This run uses the IHP SG13G2 PDK with a modified .lib file. The gates' delay, capacitance and power values were changed, so the results differ from those of the original IHP SG13G2. The other PDK files (.lef, .gds, wire RC) are unchanged.

### config.mk
export PLATFORM = ihp-sg13g2
export DESIGN_NAME = card_dealer_flat
export DESIGN_NICKNAME = d
export VERILOG_FILES = /design/src/rtl/card_dealer_if.sv /design/src/rtl/card_dealer.sv /design/src/flat_wrapper.sv
export SDC_FILE = /design/constraint.sdc
export NUM_CORES = 1
export LEC_CHECK = 0
export ABC_AREA = 1
export BUFFER_PORTS_ARGS = -buffer_cell sg13g2_buf_4
export CORE_ASPECT_RATIO = 1.4
export CORE_MARGIN = 20
export CORE_UTILIZATION = 40
export DETAILED_ROUTE_END_ITERATION = 10
export GPL_TIMING_DRIVEN = 0
export HOLD_SLACK_MARGIN = 0.1
export LIB_FILES = /design/modified/sg13g2_stdcell_typ_1p20V_25C.lib
export PLACE_DENSITY = 0.63
export SKIP_CTS_REPAIR_TIMING = 1
export SYNTH_ARGS = -nofsm -noshare
export SYNTH_HDL_FRONTEND = slang
export SYNTH_SLANG_ARGS = --single-unit
### constraint.sdc
create_clock -name clk -period 4.9 [get_ports clk]
set_clock_uncertainty 0.1 [all_clocks]
set_input_delay 1.225 -clock clk [delete_from_list [all_inputs] [get_ports clk]]
set_output_delay 1.225 -clock clk [all_outputs]
set_load 0.02 [all_outputs]
### src/rtl/card_dealer_if.sv
// Request/result bundle between the round controller and the card dealer.
// The controller side is the master; the dealer is the slave.
interface card_dealer_if;
  logic       new_hand;
  logic       deal_req;
  logic [1:0] deal_count;
  logic [5:0] rng_in;
  logic [5:0] card;
  logic       card_valid;
  logic [5:0] cards_dealt;
  logic       busy;
  logic       done;
  logic       err_empty;

  modport master (
    output new_hand, deal_req, deal_count, rng_in,
    input  card, card_valid, cards_dealt, busy, done, err_empty
  );

  modport slave (
    input  new_hand, deal_req, deal_count, rng_in,
    output card, card_valid, cards_dealt, busy, done, err_empty
  );
endinterface

### src/rtl/card_dealer.sv
// Deals unique cards from a DECK_SIZE deck using PRNG draws, falling back to
// a linear bitmap scan after MAX_TRIES consecutive rejected draws.
module card_dealer #(
  parameter int unsigned DECK_SIZE = 52,
  parameter int unsigned MAX_TRIES = 255
) (
  input logic          clk,
  input logic          reset_d,
  card_dealer_if.slave bus
);
  localparam int unsigned CW   = 6;
  localparam int unsigned TW   = 8;
  localparam int unsigned MAPW = 1 << CW;
  localparam logic [CW-1:0] DECK_CODE = CW'(DECK_SIZE);
  localparam logic [TW-1:0] TRY_LIMIT = TW'(MAX_TRIES);

  typedef enum logic [2:0] {
    S_IDLE, S_DRAW, S_CHECK, S_SCAN, S_EMIT, S_DONE
  } state_t;

  state_t state, state_nxt;

  // Bitmap is padded to the full code space so any 6-bit draw indexes safely.
  logic [MAPW-1:0] used, used_nxt;
  logic [CW-1:0]   cand, cand_nxt;
  logic [CW-1:0]   ptr, ptr_nxt;
  logic [CW-1:0]   card_q, card_nxt;
  logic [CW-1:0]   dealt_q, dealt_nxt;
  logic [TW-1:0]   tries, tries_nxt;
  logic [1:0]      remaining, remaining_nxt;
  logic            valid_q, valid_nxt;
  logic            busy_q, busy_nxt;
  logic            done_q, done_nxt;
  logic            err_q, err_nxt;

  logic            deck_full;
  logic            hit;
  logic            scan_free;
  logic [TW-1:0]   tries_inc;
  logic            emit;
  logic [CW-1:0]   pick;

  assign deck_full = (dealt_q == DECK_CODE);
  assign hit       = (cand < DECK_CODE) && !used[cand];
  assign scan_free = !used[ptr];
  assign tries_inc = tries + TW'(1);

  assign bus.card        = card_q;
  assign bus.card_valid  = valid_q;
  assign bus.cards_dealt = dealt_q;
  assign bus.busy        = busy_q;
  assign bus.done        = done_q;
  assign bus.err_empty   = err_q;

  // State register
  always_ff @(posedge clk or posedge reset_d) begin
    if (reset_d) state <= S_IDLE;
    else         state <= state_nxt;
  end

  // Next-state logic; new_hand overrides everything
  always_comb begin
    state_nxt = state;
    if (bus.new_hand) begin
      state_nxt = S_IDLE;
    end else begin
      case (state)
        S_IDLE:  if (bus.deal_req)
                   state_nxt = (bus.deal_count != 2'd0) ? S_DRAW : S_DONE;
        S_DRAW:  state_nxt = deck_full ? S_DONE : S_CHECK;
        S_CHECK: if (hit)                         state_nxt = S_EMIT;
                 else if (tries_inc == TRY_LIMIT) state_nxt = S_SCAN;
                 else                             state_nxt = S_DRAW;
        S_SCAN:  if (scan_free) state_nxt = S_EMIT;
        S_EMIT:  state_nxt = (remaining == 2'd0) ? S_DONE : S_DRAW;
        S_DONE:  state_nxt = S_IDLE;
        default: state_nxt = S_IDLE;
      endcase
    end
  end

  // Datapath and registered-output next values
  always_comb begin
    used_nxt      = used;
    cand_nxt      = cand;
    ptr_nxt       = ptr;
    tries_nxt     = tries;
    remaining_nxt = remaining;
    card_nxt      = card_q;
    dealt_nxt     = dealt_q;
    valid_nxt     = 1'b0;
    busy_nxt      = busy_q;
    done_nxt      = 1'b0;
    err_nxt       = err_q;
    emit          = 1'b0;
    pick          = cand;
    if (bus.new_hand) begin
      used_nxt      = '0;
      ptr_nxt       = '0;
      tries_nxt     = '0;
      remaining_nxt = '0;
      dealt_nxt     = '0;
      busy_nxt      = 1'b0;
      err_nxt       = 1'b0;
    end else begin
      case (state)
        S_IDLE: if (bus.deal_req) begin
          if (bus.deal_count != 2'd0) begin
            remaining_nxt = bus.deal_count;
            busy_nxt      = 1'b1;
          end else begin
            done_nxt = 1'b1;
          end
        end
        S_DRAW: if (deck_full) begin
          err_nxt  = 1'b1;
          done_nxt = 1'b1;
        end else begin
          cand_nxt = bus.rng_in;
        end
        S_CHECK: if (hit) begin
          emit = 1'b1;
        end else if (tries_inc == TRY_LIMIT) begin
          tries_nxt = '0;
          ptr_nxt   = '0;
        end else begin
          tries_nxt = tries_inc;
        end
        S_SCAN: if (scan_free) begin
          emit = 1'b1;
          pick = ptr;
        end else begin
          ptr_nxt = ptr + CW'(1);
        end
        S_EMIT: if (remaining == 2'd0) done_nxt = 1'b1;
        S_DONE: busy_nxt = 1'b0;
        default: ;
      endcase
      // The card is presented in the EMIT cycle, so it is loaded on entry
      if (emit) begin
        used_nxt[pick] = 1'b1;
        cand_nxt       = pick;
        card_nxt       = pick;
        valid_nxt      = 1'b1;
        tries_nxt      = '0;
        dealt_nxt      = deck_full ? dealt_q : dealt_q + CW'(1);
        remaining_nxt  = remaining - 2'd1;
      end
    end
  end

  // Datapath registers
  always_ff @(posedge clk or posedge reset_d) begin
    if (reset_d) begin
      used      <= '0;
      cand      <= '0;
      ptr       <= '0;
      tries     <= '0;
      remaining <= '0;
      card_q    <= '0;
      dealt_q   <= '0;
      valid_q   <= 1'b0;
      busy_q    <= 1'b0;
      done_q    <= 1'b0;
      err_q     <= 1'b0;
    end else begin
      used      <= used_nxt;
      cand      <= cand_nxt;
      ptr       <= ptr_nxt;
      tries     <= tries_nxt;
      remaining <= remaining_nxt;
      card_q    <= card_nxt;
      dealt_q   <= dealt_nxt;
      valid_q   <= valid_nxt;
      busy_q    <= busy_nxt;
      done_q    <= done_nxt;
      err_q     <= err_nxt;
    end
  end
endmodule

### src/flat_wrapper.sv
// flat-port wrapper written by rule: the top's interface ports become plain ports
module card_dealer_flat 
#(
  parameter int unsigned DECK_SIZE = 52,
  parameter int unsigned MAX_TRIES = 255
)
  (clk, reset_d, bus_new_hand, bus_deal_req, bus_deal_count, bus_rng_in, bus_card, bus_card_valid, bus_cards_dealt, bus_busy, bus_done, bus_err_empty);
  card_dealer_if bus_i ();
  input logic clk;
  input logic reset_d;
  input wire logic [$bits(bus_i.new_hand)-1:0] bus_new_hand;
  input wire logic [$bits(bus_i.deal_req)-1:0] bus_deal_req;
  input wire logic [$bits(bus_i.deal_count)-1:0] bus_deal_count;
  input wire logic [$bits(bus_i.rng_in)-1:0] bus_rng_in;
  output wire logic [$bits(bus_i.card)-1:0] bus_card;
  output wire logic [$bits(bus_i.card_valid)-1:0] bus_card_valid;
  output wire logic [$bits(bus_i.cards_dealt)-1:0] bus_cards_dealt;
  output wire logic [$bits(bus_i.busy)-1:0] bus_busy;
  output wire logic [$bits(bus_i.done)-1:0] bus_done;
  output wire logic [$bits(bus_i.err_empty)-1:0] bus_err_empty;
  assign bus_i.new_hand = bus_new_hand;
  assign bus_i.deal_req = bus_deal_req;
  assign bus_i.deal_count = bus_deal_count;
  assign bus_i.rng_in = bus_rng_in;
  assign bus_card = bus_i.card;
  assign bus_card_valid = bus_i.card_valid;
  assign bus_cards_dealt = bus_i.cards_dealt;
  assign bus_busy = bus_i.busy;
  assign bus_done = bus_i.done;
  assign bus_err_empty = bus_i.err_empty;
  card_dealer #(.DECK_SIZE(DECK_SIZE), .MAX_TRIES(MAX_TRIES)) u_core (.clk(clk), .reset_d(reset_d), .bus(bus_i));
endmodule
### ihp-sg13g2_excerpts/config.mk
# Excerpt of ihp-sg13g2/config.mk
# A value set with ?= is a default, which the design's own settings replace.
export DONT_USE_CELLS += \
sg13g2_lgcp_1 \
sg13g2_sighold \
sg13g2_slgcp_1 \
sg13g2_dfrbp_2
export MIN_ROUTING_LAYER    ?= Metal2
export MAX_ROUTING_LAYER    ?= Metal5
### ihp-sg13g2_excerpts/tech.lef
# Excerpt of ihp-sg13g2/lef/sg13g2_tech.lef
LAYER Metal1
  TYPE ROUTING ;
  DIRECTION HORIZONTAL ;
  PITCH 0.42 ;
  WIDTH 0.16 ;
END Metal1
LAYER Metal2
  TYPE ROUTING ;
  DIRECTION VERTICAL ;
  PITCH 0.48 ;
  WIDTH 0.20 ;
END Metal2
LAYER Metal3
  TYPE ROUTING ;
  DIRECTION HORIZONTAL ;
  PITCH 0.42 ;
  WIDTH 0.20 ;
END Metal3
LAYER Metal4
  TYPE ROUTING ;
  DIRECTION VERTICAL ;
  PITCH 0.48 ;
  WIDTH 0.20 ;
END Metal4
LAYER Metal5
  TYPE ROUTING ;
  DIRECTION HORIZONTAL ;
  PITCH 0.42 ;
  WIDTH 0.20 ;
END Metal5
# Excerpt of ihp-sg13g2/lef/sg13g2_stdcell.lef
SITE CoreSite
  CLASS CORE ;
  SIZE 0.48 BY 3.78 ;
END CoreSite
### ihp-sg13g2_excerpts/setRC.tcl
# Excerpt of ihp-sg13g2/setRC.tcl
# kohm/um and pF/um, for estimates until the routed wires are extracted.
set_layer_rc -layer Metal2 -resistance 2.53519E-03 -capacitance 1.69121E-04
set_layer_rc -layer Metal3 -resistance 1.54329E-03 -capacitance 1.82832E-04
set_layer_rc -layer Metal4 -resistance 6.31424E-04 -capacitance 1.66454E-04
set_layer_rc -layer Metal5 -resistance 6.84051E-04 -capacitance 8.57431E-05
set_wire_rc -signal -resistance 2.07259E-03 -capacitance 1.73072E-04
set_wire_rc -clock -resistance 2.48603E-03 -capacitance 1.44812E-04
### ihp-sg13g2_excerpts/modified/cells.lib
/* modified .lib (not the original values) */
/* Excerpt of the modified library that the flow read. It holds, for a selection of cell families,
   the type with the most total area after synthesis of run 1. It also covers part of the worst
   setup path after layout of run 1. Some of that path's arcs have their delay table, with only the
   index points near the path's slews and loads. Further tables are examples, with their first few
   index points only. Other cells, attributes and tables are omitted. */
/* /design/modified/sg13g2_stdcell_typ_1p20V_25C.lib (modified) */
library (sg13g2_stdcell_typ_1p20V_25C) {
  delay_model : table_lookup;
  capacitive_load_unit (1,pf);
  leakage_power_unit : "1pW";
  time_unit : "1ns";
  voltage_unit : "1V";
  input_threshold_pct_fall : 50;
  input_threshold_pct_rise : 50;
  nom_voltage : 1.2;
  output_threshold_pct_fall : 50;
  output_threshold_pct_rise : 50;
  slew_lower_threshold_pct_fall : 20;
  slew_lower_threshold_pct_rise : 20;
  slew_upper_threshold_pct_fall : 80;
  slew_upper_threshold_pct_rise : 80;
  power_lut_template (POWER_7x7ds1) {
    variable_1 : input_transition_time;
    variable_2 : total_output_net_capacitance;
  }
  lu_table_template (TIMING_DELAY_7x7ds1) {
    variable_1 : input_net_transition;
    variable_2 : total_output_net_capacitance;
  }
  power_lut_template (passive_POWER_7x1ds1) {
    variable_1 : input_transition_time;
  }
  cell (sg13g2_a21oi_1) {
    area : 9.072;
    cell_leakage_power : 285.048;
    pin (Y) {
      direction : "output";
      function : "!((A1*A2)+B1)";
      timing () {
        related_pin : "A1";
        timing_sense : negative_unate;
        timing_type : combinational;
        cell_rise (TIMING_DELAY_7x7ds1) {
          index_1 ("0.0186, 0.0966");
          index_2 ("0.001, 0.0234, 0.039");
          values ( \
            "0.032368, 0.123305, 0.185428", \
            "0.050127, 0.145702, 0.208117" \
          );
        }
      }
    }
    pin (A1) {
      direction : "input";
      capacitance : 0.00346601;
    }
    pin (A2) {
      direction : "input";
      capacitance : 0.00350691;
    }
    pin (B1) {
      direction : "input";
      capacitance : 0.00331003;
    }
  }
  cell (sg13g2_and3_1) {
    area : 12.7008;
    cell_leakage_power : 206.793;
    pin (X) {
      direction : "output";
      function : "(A*B*C)";
      timing () {
        related_pin : "A";
        timing_sense : positive_unate;
        timing_type : combinational;
        cell_rise (TIMING_DELAY_7x7ds1) {
          index_1 ("0.0186, 0.0966");
          index_2 ("0.001, 0.0234, 0.039");
          values ( \
            "0.0943954, 0.173783, 0.219945", \
            "0.127785, 0.207709, 0.254172" \
          );
        }
      }
    }
    pin (A) {
      direction : "input";
      capacitance : 0.00360072;
    }
    pin (B) {
      direction : "input";
      capacitance : 0.00357046;
    }
    pin (C) {
      direction : "input";
      capacitance : 0.00358192;
    }
  }
  cell (sg13g2_buf_1) {
    area : 7.2576;
    pin (X) {
      direction : "output";
      function : "A";
      timing () {
        related_pin : "A";
        timing_sense : positive_unate;
        timing_type : combinational;
        cell_rise (TIMING_DELAY_7x7ds1) {
          index_1 ("0.0186, 0.0966");
          index_2 ("0.0234, 0.039, 0.0648");
          values ( \
            "0.0749548, 0.103279, 0.150032", \
            "0.0969982, 0.125369, 0.172048" \
          );
        }
      }
    }
    pin (A) {
      direction : "input";
      capacitance : 0.00314611;
    }
  }
  cell (sg13g2_buf_2) {
    area : 9.072;
    cell_leakage_power : 317.704;
    pin (X) {
      direction : "output";
      function : "A";
    }
    pin (A) {
      direction : "input";
      capacitance : 0.00364077;
    }
  }
  cell (sg13g2_dfrbpq_1) {
    area : 48.9888;
    cell_leakage_power : 990.401;
    pin (Q) {
      direction : "output";
      function : "IQ";
      timing () {
        related_pin : "CLK";
        timing_sense : non_unate;
        timing_type : rising_edge;
        cell_rise (TIMING_DELAY_7x7ds1) {
          index_1 ("0.0186, 0.0966");
          index_2 ("0.0234, 0.039");
          values ( \
            "0.208263, 0.24898", \
            "0.24412, 0.284946" \
          );
        }
      }
    }
    pin (CLK) {
      direction : "input";
      capacitance : 0.00409913;
      internal_power () {
        rise_power (passive_POWER_7x1ds1) {
          index_1 ("0.0186, 0.0966, 0.174");
          values ( \
            "0.00905838, 0.00874161, 0.00876326" \
          );
        }
      }
    }
    pin (D) {
      direction : "input";
      capacitance : 0.00210104;
    }
    pin (RESET_B) {
      direction : "input";
      capacitance : 0.00752826;
    }
    ff (IQ,IQN) {
      clear : "RESET_B'";
      clocked_on : "CLK";
      next_state : "D";
    }
  }
  cell (sg13g2_inv_1) {
    area : 5.4432;
    cell_leakage_power : 175.779;
    pin (Y) {
      direction : "output";
      function : "!(A)";
      timing () {
        related_pin : "A";
        timing_sense : negative_unate;
        timing_type : combinational;
        cell_rise (TIMING_DELAY_7x7ds1) {
          index_1 ("0.0186, 0.0966, 0.174");
          index_2 ("0.001, 0.0234");
          values ( \
            "0.0180969, 0.0747093", \
            "0.0350534, 0.112094", \
            "0.0435242, 0.141706" \
          );
        }
      }
    }
    pin (A) {
      direction : "input";
      capacitance : 0.00283878;
    }
  }
  cell (sg13g2_nand2_1) {
    area : 7.2576;
    cell_leakage_power : 207.176;
    pin (Y) {
      direction : "output";
      function : "!(A*B)";
    }
    pin (A) {
      direction : "input";
      capacitance : 0.00297251;
    }
    pin (B) {
      direction : "input";
      capacitance : 0.00306746;
    }
  }
  cell (sg13g2_nand2_2) {
    area : 10.8864;
    pin (Y) {
      direction : "output";
      function : "!(A*B)";
      timing () {
        related_pin : "B";
        timing_sense : negative_unate;
        timing_type : combinational;
        cell_fall (TIMING_DELAY_7x7ds1) {
          index_1 ("0.0966, 0.174");
          index_2 ("0.001, 0.0468, 0.078");
          values ( \
            "0.0613704, 0.182064, 0.253976", \
            "0.0756771, 0.215822, 0.290993" \
          );
        }
      }
    }
    pin (A) {
      direction : "input";
      capacitance : 0.00575937;
    }
    pin (B) {
      direction : "input";
      capacitance : 0.00588452;
    }
  }
  cell (sg13g2_nor2_1) {
    area : 7.2576;
    cell_leakage_power : 208.138;
    pin (Y) {
      direction : "output";
      function : "!(A+B)";
      internal_power () {
        related_pin : "B";
        rise_power (POWER_7x7ds1) {
          index_1 ("0.0186, 0.0966");
          index_2 ("0.001, 0.0234, 0.039");
          values ( \
            "0.00229732, 0.00272701, 0.00272959", \
            "0.00221153, 0.00246651, 0.00250304" \
          );
        }
      }
    }
    pin (A) {
      direction : "input";
      capacitance : 0.00294946;
    }
    pin (B) {
      direction : "input";
      capacitance : 0.00283149;
    }
  }
  cell (sg13g2_nor3_1) {
    area : 9.072;
    pin (Y) {
      direction : "output";
      function : "!(A+B+C)";
      timing () {
        related_pin : "C";
        timing_sense : negative_unate;
        timing_type : combinational;
        cell_rise (TIMING_DELAY_7x7ds1) {
          index_1 ("0.0186, 0.0966");
          index_2 ("0.001, 0.0234, 0.039");
          values ( \
            "0.0362802, 0.168896, 0.259061", \
            "0.0527525, 0.188311, 0.27883" \
          );
        }
      }
    }
    pin (A) {
      direction : "input";
      capacitance : 0.00292065;
    }
    pin (B) {
      direction : "input";
      capacitance : 0.00293159;
    }
    pin (C) {
      direction : "input";
      capacitance : 0.0028118;
    }
  }
  cell (sg13g2_o21ai_1) {
    area : 9.072;
    cell_leakage_power : 271.01;
    pin (Y) {
      direction : "output";
      function : "!((A1+A2)*B1)";
      timing () {
        related_pin : "A2";
        timing_sense : negative_unate;
        timing_type : combinational;
        cell_rise (TIMING_DELAY_7x7ds1) {
          index_1 ("0.0186, 0.0966, 0.174, 0.3294");
          index_2 ("0.001, 0.0234");
          values ( \
            "0.0380145, 0.140637", \
            "0.0571333, 0.163795", \
            "0.0705523, 0.186417", \
            "0.0899119, 0.22847" \
          );
        }
      }
      internal_power () {
        related_pin : "B1";
        rise_power (POWER_7x7ds1) {
          index_1 ("0.0186, 0.0966");
          index_2 ("0.001, 0.0234");
          values ( \
            "0.00198506, 0.00258703", \
            "0.00180529, 0.00231037" \
          );
        }
      }
    }
    pin (A1) {
      direction : "input";
      capacitance : 0.00431558;
    }
    pin (A2) {
      direction : "input";
      capacitance : 0.00427597;
    }
    pin (B1) {
      direction : "input";
      capacitance : 0.00410833;
    }
  }
  cell (sg13g2_or2_1) {
    area : 9.072;
    cell_leakage_power : 206.811;
    pin (X) {
      direction : "output";
      function : "(A+B)";
      timing () {
        related_pin : "A";
        timing_sense : positive_unate;
        timing_type : combinational;
        cell_rise (TIMING_DELAY_7x7ds1) {
          index_1 ("0.0186, 0.0966");
          index_2 ("0.001, 0.0234");
          values ( \
            "0.0462207, 0.10032", \
            "0.0766949, 0.131223" \
          );
        }
      }
    }
    pin (A) {
      direction : "input";
      capacitance : 0.00249344;
    }
    pin (B) {
      direction : "input";
      capacitance : 0.00232009;
    }
  }
  cell (sg13g2_xnor2_1) {
    area : 14.5152;
    cell_leakage_power : 303.837;
    pin (Y) {
      direction : "output";
      function : "!(A^B)";
      timing () {
        related_pin : "A";
        timing_sense : non_unate;
        timing_type : combinational;
        cell_rise (TIMING_DELAY_7x7ds1) {
          index_1 ("0.0186, 0.0966, 0.174");
          index_2 ("0.001, 0.0234, 0.039");
          values ( \
            "0.0391652, 0.134219, 0.19897", \
            "0.0589952, 0.15738, 0.222393", \
            "0.071314, 0.177384, 0.242959" \
          );
        }
      }
    }
    pin (A) {
      direction : "input";
      capacitance : 0.00775807;
    }
    pin (B) {
      direction : "input";
      capacitance : 0.00702187;
    }
  }
}
Results with the modified .lib:
# == Word-level counts from Yosys, hierarchy flattened ==
# Cells that the tools add are included.
# word_totals
wordCells,124
out_inout_bits,16
register_bits,105
input_bits,12
# classes
n_mux,60
magnitude_cmp,5
n_reduce_logical,25
eq_ne,16
add_sub_neg,4
bitwise_logic,2
# op_table
op,n
$mux W64,2
$mux W6,13
$or A64 B64 Y64,1
$mux W8,5
$lt A6 B7 Y1 const B,3
$mux W3,7
$mux W1,19
$reduce_bool A3 Y1,6
$pmux W3 S5,1
$add A6 B1 Y6 const B,2
$bmux W1 S6,2
$mux W2,6
$ne A3 B3 Y1 const B,4
$pmux W6 S2,1
$reduce_and A2 Y1,5
$reduce_bool A2 Y1,5
$ne A3 B2 Y1 const B,3
$reduce_and A3 Y1,3
$add A8 B1 Y8 const B,1
$eq A8 B8 Y1 const B,1
$demux W1 S6,1
$eq A3 B2 Y1 const B,2
$eq A3 B3 Y1 const B,2
$eq A6 B6 Y1 const B,1
other kinds (13),16

# == Longest topological paths before layout ==
# Gate-level depths: netlist of run 1.
# depth
depth_word,12
mapped_depth,19

# == Worst setup path before layout of run 1 ==
# OpenSTA, ideal clock, no wires.
# synth_timing
kind,input port to flip-flop
from,input port bus_new_hand
to,register u_core.ptr[2]
path_stages,6
arrival_ns,1.695
path_buffers,1
path_slack_ns,2.991
required_time_ns,4.686
cell_sequence,buf_1 -> nor2_1 -> nand2_1 -> a21oi_1 -> inv_1 -> o21ai_1
# synth_via
elab_chain_len,2
elab_cells_between_ends,6
# synth_rtl
item,line,text
start: declaration,flat_wrapper.sv:11,input wire logic [$bits(bus_i.new_hand)-1:0] bus_new_hand;
$ne A3 B2 Y1 (no line) (tied with other cells),n/a,
$reduce_and A4 Y1 (no line),n/a,
end signal: assignment,card_dealer.sv:169,ptr <= ptr_nxt;
end: declaration,card_dealer.sv:26,"logic [CW-1:0] ptr, ptr_nxt;"
# Parallel ways exist; a longest one is shown, timed or not.
# A chain may end at the register's enable or synchronous reset.

# == Worst setup path after layout of run 1 ==
# layout_timing
from,register u_core.ptr[1]
to,register u_core.used[55]
# layout_via
elab_chain_len,12
elab_cells_between_ends,17
# layout_rtl
item,line,text
$bmux W1 S6,card_dealer.sv:45,assign scan_free = !used[ptr];
$mux W1 (not written as such),card_dealer.sv:45,
$mux W6,card_dealer.sv:129,S_SCAN: if (scan_free) begin
$mux W6,card_dealer.sv:106,case (state)
$mux W6,card_dealer.sv:97,if (bus.new_hand) begin
$lt A6 B7 Y1 (not written as such) or $ge A6 B1 Y1 (tied branches),card_dealer.sv:141,used_nxt[pick] = 1'b1;
$logic_and A1 B1 Y1 (not written as such),card_dealer.sv:141,
$mux W1 (not written as such),card_dealer.sv:141,
$demux W1 S6,card_dealer.sv:141,
$or A64 B64 Y64 (no line),n/a,
$mux W64,card_dealer.sv:140,if (emit) begin
$mux W64,card_dealer.sv:97,
end signal: assignment,card_dealer.sv:167,used <= used_nxt;
end: declaration,card_dealer.sv:24,"logic [MAPW-1:0] used, used_nxt;"
# Parallel ways exist; a longest one is shown, timed or not. The select of a mux whose other input is x is not followed.

# == The excerpt's cells in the synthesized netlist of run 1 ==
# synth_cell_usage
cell,n,total_area_um2
dfrbpq_1,105,5143.8
nor2_1,215,1560.4
o21ai_1,109,988.8
inv_1,170,925.3
nor3_1,92,834.6
a21oi_1,65,589.7
buf_2,19,172.4
nand2_1,21,152.4
buf_1,16,116.1
nand2_2,10,108.9
xnor2_1,5,72.6
and3_1,1,12.7
or2_1,1,9.1
other types (15),76,821.8
all cells,905,11508.6

# == Slew, load and delay along the final worst setup path of run 1 ==
# Loads are pin plus wire capacitance. Wire resistance can move a delay away from a plain table lookup.
# layout_path_start
kind,flip-flop to flip-flop
launch_clock_arrival_ns,0.2173
# layout_arcs
cell,pins,edge_in_out,input_wire_delay_ns,in_slew_ns,output_load_pF,cell_delay_ns,t_out_ns
dfrbpq_1,CLK to Q,rise to rise,0.0000,0.0208,0.0241,0.2109,0.4282
buf_8,A to X,rise to rise,0.0002,0.0975,0.0210,0.0662,0.4946
buf_1,A to X,rise to rise,0.0004,0.0177,0.0578,0.1362,0.6312
nand2_2,B to Y,rise to fall,0.0003,0.1559,0.0126,0.1065,0.7380
buf_8,A to X,fall to fall,0.0001,0.0725,0.0108,0.0599,0.7980
buf_1,A to X,fall to fall,0.0000,0.0140,0.0675,0.1316,0.9297
buf_8,A to X,fall to fall,0.0004,0.1381,0.0219,0.0786,1.0088
buf_1,A to X,fall to fall,0.0002,0.0182,0.0708,0.1373,1.1462
o21ai_1,A2 to Y,fall to rise,0.0027,0.1448,0.0039,0.0800,1.2289
nor3_1,C to Y,rise to fall,0.0000,0.0598,0.0073,0.0354,1.2644
nor3_1,C to Y,fall to rise,0.0001,0.0289,0.0210,0.1568,1.4212
nor3_1,C to Y,rise to fall,0.0007,0.1942,0.0075,0.0596,1.4816
nor3_2,B to Y,fall to rise,0.0001,0.0408,0.0104,0.0751,1.5568
nor3_2,C to Y,rise to fall,0.0001,0.0666,0.0405,0.0613,1.6181
buf_2,A to X,fall to fall,0.0011,0.0571,0.0123,0.0612,1.6805
buf_1,A to X,fall to fall,0.0001,0.0208,0.0354,0.0878,1.7684
nor2_1,B to Y,fall to rise,0.0004,0.0746,0.0057,0.0539,1.8228
nor2_1,B to Y,rise to fall,0.0001,0.0479,0.0111,0.0378,1.8606
nor2_2,A to Y,fall to rise,0.0001,0.0330,0.0357,0.0973,1.9580
nand2_2,A to Y,rise to fall,0.0004,0.1146,0.0904,0.2907,2.2491
o21ai_1,A2 to Y,fall to rise,0.0022,0.2936,0.0064,0.1177,2.3690
# layout_capture
arrival_ns,2.3691
required_time_ns,4.8902
path_slack_ns,2.5211

Results with the modified .lib:
==> results of run 1 <==
## through the flow
stage	area, um^2	cells	hold WS [ns]
6_report	13100	1010	0.160
5_1_grt	13100	1010	0.169
3_3_place_gp	11900	932	0.153
2_1_floorplan	11500	905	0.143
4_1_cts	13100	1010	0.161
3_5_place_dp	12300	986	0.153
## cell usage in the layout (no fill, tap or decap)
master / instances
nor2_1: 215
inv_1: 170
o21ai_1: 109
dfrbpq_1: 105
nor3_1: 92
buf_1: 70
a21oi_1: 65
nor2b_1: 40
buf_4: 31
buf_2: 26
nand2_1: 21
buf_16: 16
nand2_2: 10
xnor2_1: 5
buf_8: 4
inv_2: 4
nor2_2: 4
nor4_1: 4
a22oi_1: 4
nor3_2: 3
inv_4: 2
nand3_1: 2
a21o_1: 2
nor4_2: 1
nand4_1: 1
and3_1: 1
or2_1: 1
nand2b_1: 1
xor2_1: 1
## state kept, by name (all words and copies together) (netlist names), 2 cells and up
| signal | count |
|---|---|
| u_core.bus.cards_dealt | 6 |
| u_core.tries | 8 |
| u_core.used | 64 |
| u_core.cand | 6 |
| u_core.ptr | 6 |
| u_core.remaining | 2 |
| u_core.state | 3 |
| u_core.bus.card | 6 |
## layout make-up
class,instances,area (um^2)
Clock buffer,24,813
Timing Repair Buffer,81,784
Fill cell,1756,15000
Buffer,42,417
Sequential cell,105,5140
Multi-Input combinational cell,582,4970
Inverter,176,976
## cell families (layout without fill, tap and decap cells)
group,Yosys count,after routing,share of synthesized area [%]
simple gates,396,396,28.1
xor+xnor,6,6,0.757
flops,105,105,44.7
compound gates,180,180,14.3
buf+inv,218,323,12.1
## layer usage
layer / vias up / GRT usage, % / wire length, um
Metal1: 3132 / - / -
Metal2: 2953 / 23.7 / 14600
Metal3: 271 / 13.3 / 12000
Metal4: 2 / 0.751 / 2260
Metal5: - / 0 / 4
## power by group
group / switching (mW) / internal [mW]
clock network: 0.346 / 0.793
registers: 0.0392 / 1.04
logic: 0.516 / 0.304
total: 0.901 / 2.14
## worst max-delay path, stage by stage, from the launching register on
cell	delay, ns
dfrbpq_1	0.21
buf_8	0.07
buf_1	0.14
nand2_2	0.11
buf_8	0.06
buf_1	0.13
buf_8	0.08
buf_1	0.14
o21ai_1	0.08
nor3_1	0.04
nor3_1	0.16
nor3_1	0.06
nor3_2	0.08
nor3_2	0.06
buf_2	0.06
buf_1	0.09
nor2_1	0.05
nor2_1	0.04
nor2_2	0.10
nand2_2	0.29
o21ai_1	0.12
## final timing paths
check / start / endpoint / slack, ns / cells past startpoint
max in group asynchronous: reset_d / u_core.bus.card_valid$_DFF_PP0_ / 2.94 / 5
min in group asynchronous: reset_d / u_core.used[53]$_DFFE_PP0P_ / 1.32 / 3
min: u_core.bus.err_empty$_DFFE_PP0P_ / u_core.bus.err_empty$_DFFE_PP0P_ / 0.16 / 2
max: u_core.ptr[1]$_DFFE_PP0P_ / u_core.used[55]$_DFFE_PP0P_ / 2.52 / 20
max reg2reg: u_core.ptr[1]$_DFFE_PP0P_ / u_core.used[55]$_DFFE_PP0P_ / 2.52 / 20
min reg2reg: u_core.bus.err_empty$_DFFE_PP0P_ / u_core.bus.err_empty$_DFFE_PP0P_ / 0.16 / 2
==> flow_metrics.env, run 1 <==
export IMPL_std_cell_rows=52
export IMPL_antenna_found_initial=0
export IMPL_fin_util_pct=46.6
export IMPL_port_buffers=27
export IMPL_grt_start_max_net_pins=17
export IMPL_finalMaxSlewViolations=0
export IMPL_p_leak_nw=2540
export IMPL_dieArea_um2=44100
export IMPL_h_tree_depth=4
export IMPL_initial_utilization_pct=40.9
export IMPL_synth_distinct_cells=28
export IMPL_hold_viol_final=0
export IMPL_postSynthAreaPerCell_um2=12.7
export IMPL_arrival_ns=2.37
export IMPL_cts_root_buf="buf_8"
export IMPL_core_um2=28100
export IMPL_grt_pass1_vias=6086
export IMPL_pin_count=28
export IMPL_crit_path_end_kind="register"
export IMPL_drv_fanout=1
export IMPL_vias=6358
export IMPL_drc=0
export IMPL_cts_sinks=105
export IMPL_synth_seq_cells=105
export IMPL_failed_checks="fanout limit"
export IMPL_worstMarginPinSlew_ns=0.305
export IMPL_critPathKind="register to register"
export IMPL_period_share_pct=48.5
export IMPL_area_growth_synth_to_final_pct=13.9
export IMPL_syn_instance_count=905
export IMPL_p_total_mw=3.04
export IMPL_status="finished with violations"
export IMPL_routedWlPerCell_um=28.7
export IMPL_cts_tree="done"
export IMPL_grt_use_total_pct=9.12
export IMPL_dieHeight_um=241
export IMPL_synth_nets=917
export IMPL_critPathMaxFanout=8
export IMPL_rsz0062_at_grt="no"
export IMPL_min_path_type="register to register"
export IMPL_clk_latency_ns=0.22
export IMPL_firstDrtPassIters=5
export IMPL_worstSetupStartpointType="register"
export IMPL_die_w_um=183
export IMPL_path_clk_slew_ns=0.02
export IMPL_synth_most_common_cell="nor2_1"
export IMPL_yosysSeqAreaShare_pct=44.7
export IMPL_place_congestion=0.502
export IMPL_drtAntennaViolNets=0
export IMPL_hpwl_mm=21.8
export IMPL_relSlewSlack_pct=87.8
export IMPL_drt_initial_drc_count=452
export IMPL_yosysWarnings=1
export IMPL_required_ns=4.89
export IMPL_final_layout_size_suffix_gt1_share_pct=10.0
export IMPL_diodes=0
export IMPL_tap_cell_count=0
export IMPL_synth_area_um2=11500
export IMPL_grt_pass1_wl_mm=44.2
export IMPL_fin_tns_setup_ns=0
export IMPL_cts_buffers=17
export IMPL_wirelength_mm=29.0
export IMPL_max_cap_viol_count=0
export IMPL_synth_main_ff_cell="dfrbpq_1"
export IMPL_peakVddDrop_uv=2460
export IMPL_yosysTopAreaCellShare_pct=44.7
export IMPL_ys_top_cells_by_count="215 x nor2_1, 170 x inv_1, 109 x o21ai_1, 105 x dfrbpq_1, 92 x nor3_1"
export IMPL_dp_slack_ns=2.51
export IMPL_grt_ovfl_total=0
export IMPL_fin_crit_ns=2.38
export IMPL_power_density_nw_per_um2=232
export IMPL_viasPerCell=6.30
export IMPL_max_freq_mhz=420
export IMPL_layout_nets=1017
export IMPL_ys_top_cells_by_area="dfrbpq_1 45%, nor2_1 14%, o21ai_1 8.6%"
export IMPL_setup_viol=0
export IMPL_worst_slack_ns=2.52
export IMPL_synth_largest_area_cell="dfrbpq_1"
export IMPL_clockBufferDepth=2
(Power assumes the default switching activity.)
==> inputs of run 2 (changes only) <==
--- a/config.mk
+++ b/config.mk
@@ -5,7 +5,7 @@
 export SDC_FILE = /design/constraint.sdc
 export NUM_CORES = 1
 export LEC_CHECK = 0
-export ABC_AREA = 1
+export ABC_AREA = 0
 export BUFFER_PORTS_ARGS = -buffer_cell sg13g2_buf_4
 export CORE_ASPECT_RATIO = 1.4
 export CORE_MARGIN = 20
==> constraint.sdc (replaced) <==
create_clock -name clk -period 2.3 [get_ports clk]
set_clock_uncertainty 0.1 [all_clocks]
set_input_delay 0.575 -clock clk [delete_from_list [all_inputs] [get_ports clk]]
set_output_delay 0.575 -clock clk [all_outputs]
set_load 0.02 [all_outputs]
Results with the modified .lib:
==> flow_metrics.env, run 2 <==
export IMPL_dieHeight_um=237
export IMPL_hpwl_mm=20.3
export IMPL_layout_nets=755
export IMPL_slowest_stage="mux4_1"
export IMPL_pin_count=28
export IMPL_cp_cell_sequence="buf_16, buf_16, buf_2, mux4_1, mux2_1, mux4_1, nor2_2, a21oi_2, buf_8, buf_1, o21ai_1, nand2_2, buf_2, buf_1, o21ai_1"
export IMPL_clockBufferDepth=2
export IMPL_drt_initial_drc_count=492
export IMPL_place_congestion=0.521
export IMPL_setup_viol=0
export IMPL_synth_main_ff_cell="dfrbpq_1"
export IMPL_worstMarginPinSlew_ns=0.306
export IMPL_fin_crit_ns=2.19
export IMPL_h_tree_depth=4
export IMPL_nFillCells=1573
export IMPL_min_path_type="register to register"
export IMPL_postSynthAreaPerCell_um2=17.2
export IMPL_grt_start_max_net_pins=17
export IMPL_drv_fanout=1
export IMPL_cts_buffers=17
export IMPL_mostFrequentLayoutCells="105 x dfrbpq_1, 95 x nand2_1, 86 x buf_1"
export IMPL_vias=5422
export IMPL_crit_path_end_kind="register"
export IMPL_wirelength_mm=25.5
export IMPL_rsz0062_at_grt="no"
export IMPL_die_w_um=180
export IMPL_cts_root_buf="buf_8"
export IMPL_final_layout_size_suffix_gt1_share_pct=11.6
export IMPL_period_share_pct=95.4
export IMPL_grt_pass1_vias=5113
export IMPL_dp_slack_ns=0.0346
export IMPL_routedWlPerCell_um=34.1
export IMPL_worstReg2RegEnd="u_core.used[35]$_DFFE_PP0P_"
export IMPL_dpl_instance_area_um2=11800
export IMPL_synth_seq_cells=105
export IMPL_whs_path_depth=2
export IMPL_area_growth_synth_to_final_pct=14.6
export IMPL_clk_latency_ns=0.22
export IMPL_required_ns=2.30
export IMPL_antenna_found_initial=0
export IMPL_synth_largest_area_cell="dfrbpq_1"
export IMPL_p_total_mw=6.02
export IMPL_power_density_nw_per_um2=476
export IMPL_port_buffers=26
export IMPL_max_cap_viol_count=0
export IMPL_p_leak_nw=2480
export IMPL_hold_end="u_core.bus.err_empty$_DFFE_PP0P_"
export IMPL_syn_instance_count=641
export IMPL_diodes=0
export IMPL_grt_ovfl_total=0
export IMPL_drtAntennaViolNets=0
export IMPL_firstDrtPassIters=5
export IMPL_synth_area_um2=11000
export IMPL_failed_checks="fanout limit"
export IMPL_critPathMaxFanout=8
export IMPL_min_from="u_core.bus.err_empty$_DFFE_PP0P_"
export IMPL_fin_util_pct=46.8
export IMPL_relSlewSlack_pct=87.8
export IMPL_top_register="u_core.used"
export IMPL_ys_top_cells_by_area="dfrbpq_1 47%, mux4_1 7.6%, o21ai_1 6.7%"
export IMPL_r2r_slack_ns=0.11
export IMPL_grt_use_total_pct=8.16
export IMPL_yosysSeqAreaShare_pct=46.6
export IMPL_yosysTopAreaCellShare_pct=46.6
export IMPL_grt_pass1_wl_mm=38.3
export IMPL_hold_viol_final=0
export IMPL_worst_r2r_cell_count=15
export IMPL_critPathKind="register to register"
export IMPL_cts_tree="done"
export IMPL_cts_sinks=105
export IMPL_yosysWarnings=1
export IMPL_ys_top_cells_by_count="105 x dfrbpq_1, 95 x nand2_1, 81 x o21ai_1, 46 x nor2_1, 39 x mux2_1"
export IMPL_path_clk_slew_ns=0.02
export IMPL_std_cell_rows=51
export IMPL_synth_most_common_cell="dfrbpq_1"
export IMPL_core_um2=27000
export IMPL_r2r_start="u_core.ptr[0]$_DFFE_PP0P_"
export IMPL_synth_nets=653
export IMPL_finalMaxSlewViolations=0
export IMPL_viasPerCell=7.25
export IMPL_stdcell_area_um2=12700
export IMPL_final_common_cell="dfrbpq_1"
export IMPL_tap_cell_count=0
export IMPL_fin_tns_setup_ns=0
export IMPL_initial_utilization_pct=40.8
export IMPL_status="finished with violations"
export IMPL_largest_reg_flops=64
export IMPL_worstSetupStartpointType="register"
export IMPL_drc=0
export IMPL_arrival_ns=2.19
export IMPL_synth_distinct_cells=38
export IMPL_slowest_delay_ns=0.23
export IMPL_reg_top3="u_core.used x64, u_core.tries x8"
export IMPL_peakVddDrop_uv=8850
export IMPL_worst_slack_ns=0.106
export IMPL_dieArea_um2=42700
export IMPL_max_freq_mhz=456
-- run 2: cell count changes after synthesis, sizes merged, moves of 15 or more --
| cell | delta |
|---|---|
| or2 | +15 |
| mux4 | +22 |
| o21ai | -28 |
| a21oi | -37 |
| nor2 | -171 |
| mux2 | +42 |
| nor2b | -19 |
| nor3 | -81 |
| inv | -156 |
| nand2 | +67 |
-- run 2: worst max-delay path, delay by kind of cell (launching register included) --
family | cells | cell delay [ns]
muxes | 3 | 0.56
DFF | 1 | 0.21
buffers and inverters | 7 | 0.62
and+or+nand+nor | 2 | 0.22
AOI/OAI and AO/OA | 3 | 0.35
-- run 2: cell type report --
type / instances / area (um^2) / area share, %
Clock buffer: 24 / 813 / 6.42
Inverter: 20 / 112 / 0.889
Buffer: 50 / 544 / 4.30
Timing Repair Buffer: 83 / 795 / 6.28
Multi-Input combinational cell: 466 / 5240 / 41.4
Sequential cell: 105 / 5140 / 40.7
-- run 2: per-layer routing --
layer | wire length (um) | share of wire, % | vias to the layer above | GRT usage [%]
Metal5 | 12 | 0.047 | - | 0
Metal4 | 2590 | 10 | 2 | 1.43
Metal3 | 9350 | 37 | 284 | 10.2
Metal2 | 13500 | 53 | 2590 | 23.0
Metal1 | - | - | 2546 | -
-- run 2: worst max-delay path by stage --
stage,startpoint,endpoint,slack (ns),cells after the start
after floorplan,reset_d,u_core.bus.busy$_DFFE_PP0P_,0.25,1
after global placement,reset_d,u_core.bus.cards_dealt[4]$_DFFE_PP0P_,-0.11,2
after detailed placement,u_core.ptr[0]$_DFFE_PP0P_,u_core.used[35]$_DFFE_PP0P_,0.03,15
after CTS,u_core.ptr[0]$_DFFE_PP0P_,u_core.used[29]$_DFFE_PP0P_,0.03,15
after global routing,u_core.cand[1]$_DFFE_PP0P_,u_core.used[20]$_DFFE_PP0P_,0.005,13
final,u_core.ptr[0]$_DFFE_PP0P_,u_core.used[35]$_DFFE_PP0P_,0.11,15
-- run 2: stage by stage --
step / instances / hold slack (ns)
after floorplan: 641 / 0.146
after global placement: 667 / 0.140
after detailed placement: 721 / 0.146
after CTS: 745 / 0.151
after global routing: 748 / 0.165
final: 748 / 0.149
-- run 2: kinds of logic after synthesis --
group | Yosys count | share of synthesized area (%)
flip-flops | 105 | 46.6
AO/OA/AOI/OAI | 136 | 12.0
multiplexers | 64 | 14.5
buffers and inverters | 70 | 5.93
AND/OR/NAND/NOR | 259 | 20.0
XOR/XNOR | 7 | 0.921
-- run 2: report_power, final --
part | internal [mW] | switching (mW) | total [mW]
registers | 2.18 | 0.0766 | 2.26
logic | 0.661 | 0.710 | 1.37
clock network | 1.69 | 0.702 | 2.39
==> inputs of run 3 (changes only) <==
--- a/config.mk
+++ b/config.mk
@@ -15,6 +15,8 @@
 export HOLD_SLACK_MARGIN = 0.1
 export LIB_FILES = /design/modified/sg13g2_stdcell_typ_1p20V_25C.lib
 export PLACE_DENSITY = 0.63
+export RECOVER_POWER = 100
+export REMOVE_ABC_BUFFERS = 1
 export SKIP_CTS_REPAIR_TIMING = 1
 export SYNTH_ARGS = -nofsm -noshare
 export SYNTH_HDL_FRONTEND = slang
Results with the modified .lib:
==> flow_metrics.env, run 3 (synthesized netlist as in run 2, its figures left out) <==
export IMPL_fin_cells=722
export IMPL_pwr_share_comb_pct=20.7
export IMPL_vias=5155
export IMPL_mostFrequentLayoutCells="105 x dfrbpq_1, 96 x nand2_1, 93 x buf_1"
export IMPL_finalMaxSlewViolations=0
export IMPL_slowest_stage="mux4_1"
export IMPL_dieArea_um2=42700
export IMPL_path_clk_slew_ns=0.02
export IMPL_critPathMaxFanout=8
export IMPL_core_um2=27000
export IMPL_drtAntennaViolNets=0
export IMPL_grt_start_max_net_pins=17
export IMPL_worst_slack_ns=0.116
export IMPL_fin_crit_ns=2.18
export IMPL_peakVddDrop_uv=23700
export IMPL_worstMarginPinSlew_ns=0.514
export IMPL_power_density_nw_per_um2=482
export IMPL_drc=0
export IMPL_grt_ovfl_total=0
export IMPL_path_buf_inv=6
export IMPL_p_sw_mw=1.43
export IMPL_diodes=0
export IMPL_p_int_mw=4.44
export IMPL_final_common_cell="dfrbpq_1"
export IMPL_h_tree_depth=4
export IMPL_place_congestion=0.521
export IMPL_layout_nets=729
export IMPL_worstSetupStartpointType="register"
export IMPL_slowest_delay_ns=0.22
export IMPL_period_share_pct=95.0
export IMPL_crit_path_end_kind="register"
export IMPL_relSlewSlack_pct=79.5
export IMPL_dieHeight_um=237
export IMPL_initial_utilization_pct=40.8
export IMPL_swShare_pct=24.4
export IMPL_routedWlPerCell_um=32.1
export IMPL_arrival_ns=2.18
export IMPL_hold_viol_final=0
export IMPL_cts_buffers=17
export IMPL_critPathMostFrequentCell="buf_1"
export IMPL_max_cap_viol_count=0
export IMPL_tap_cell_count=0
export IMPL_critPathTopFamily="buffers and inverters"
export IMPL_reg_top3="u_core.used x64, u_core.tries x8"
export IMPL_min_path_type="register to register"
export IMPL_dpl_cell_count=694
export IMPL_drt_initial_drc_count=311
export IMPL_antenna_found_initial=0
export IMPL_drv_fanout=1
export IMPL_cts_tree="done"
export IMPL_final_layout_size_suffix_gt1_share_pct=6.93
export IMPL_cts_root_buf="buf_8"
export IMPL_clk_latency_ns=0.22
export IMPL_cts_sinks=105
export IMPL_clkPwrFrac_pct=40.8
export IMPL_clockBufferDepth=2
export IMPL_status="finished with violations"
export IMPL_hpwl_mm=18.0
export IMPL_firstDrtPassIters=5
export IMPL_failed_checks="fanout limit"
export IMPL_grt_pass1_vias=5052
export IMPL_die_w_um=180
export IMPL_fin_util_pct=45.0
export IMPL_std_cell_rows=51
export IMPL_required_ns=2.29
export IMPL_hold_slack_ns=0.139
export IMPL_largest_reg_flops=64
export IMPL_setup_viol=0
export IMPL_seqPwrFrac_pct=38.4
export IMPL_grt_use_total_pct=7.50
export IMPL_top_register="u_core.used"
export IMPL_dp_slack_ns=-0.0814
export IMPL_grt_pass1_wl_mm=36.2
export IMPL_pin_count=28
export IMPL_area_growth_synth_to_final_pct=10.3
export IMPL_viasPerCell=7.14
export IMPL_critPathKind="register to register"
export IMPL_p_leak_nw=2540
export IMPL_cp_cell_sequence="buf_1, buf_1, buf_2, mux4_1, mux2_1, mux4_1, nor2_2, a21o_1, buf_1, a22oi_1, buf_4, buf_1, nand2b_1, o21ai_1"
export IMPL_max_freq_mhz=458
export IMPL_port_buffers=27
export IMPL_wirelength_mm=23.1
-- run 3: cell count changes in the layout (fill, tap and decap cells not counted) --
cell / before / now
buf_4: 29 / 11
buf_2: 19 / 9
buf_1: 86 / 93
buf_8: 5 / 1
buf_16: 18 / 16
a21oi_1: 27 / 28
a21oi_2: 1 / 0
dlygate4sd2_1: 0 / 1
inv_1: 18 / 19
inv_2: 2 / 1
nand2_1: 95 / 96
nand2_2: 3 / 2
-- run 3: worst min-delay path: stages, from the launching register on --
cell	delay, ns
dfrbpq_1	0.16
a21oi_1	0.03
nor2_1	0.02
-- run 3: power by group through the flow --
stage,Sequential [mW],Combinational [mW],Clock (mW)
detailed placement,2.27,1.26,0
global route,2.27,1.30,2.49
global placement,2.44,1.03,0
floorplan,2.39,0.723,0
finish,2.26,1.22,2.40
CTS,2.26,1.26,2.42
-- run 3: area by class of cell --
type | count | area (um^2)
inverter | 20 | 111
fill | 1598 | 14900
timing repair buffer | 107 | 867
sequential | 105 | 5140
clock buffer | 24 | 813
multi-input combinational | 466 | 5230
-- run 3: path summary, 6_finish.rpt --
| kind | slack (ns) | start | endpoint | depth (start not counted) |
|---|---|---|---|---|
| hold / removal | 0.14 | u_core.bus.err_empty$_DFFE_PP0P_ | u_core.bus.err_empty$_DFFE_PP0P_ | 2 |
| setup reg to reg | 0.12 | u_core.ptr[0]$_DFFE_PP0P_ | u_core.used[4]$_DFFE_PP0P_ | 14 |
| max in group asynchronous | 0.90 | reset_d | u_core.used[30]$_DFFE_PP0P_ | 6 |
| setup / recovery | 0.12 | u_core.ptr[0]$_DFFE_PP0P_ | u_core.used[4]$_DFFE_PP0P_ | 14 |
| min in group asynchronous | 0.76 | reset_d | u_core.used[55]$_DFFE_PP0P_ | 4 |
| hold reg to reg | 0.14 | u_core.bus.err_empty$_DFFE_PP0P_ | u_core.bus.err_empty$_DFFE_PP0P_ | 2 |
-- run 3: metrics by stage --
| step | instance area [um^2] | power, mW | setup TNS [ns] |
|---|---|---|---|
| 2_1_floorplan | 10500 | 3.11 | -92.42 |
| 4_1_cts | 12200 | 5.94 | -1.28 |
| 6_report | 12200 | 5.87 | 0 |
| 3_3_place_gp | 10900 | 3.47 | -184.47 |
| 5_1_grt | 12200 | 6.06 | -0.00711 |
| 3_5_place_dp | 11400 | 3.53 | -0.755 |
-- run 3: metal layers --
metal | wire (um) | global-route usage (%) | vias up
Metal1 | - | - | 2495
Metal3 | 8900 | 9.86 | 191
Metal5 | 10 | 0 | -
Metal2 | 12800 | 21.3 | 2467
Metal4 | 1390 | 0.398 | 2
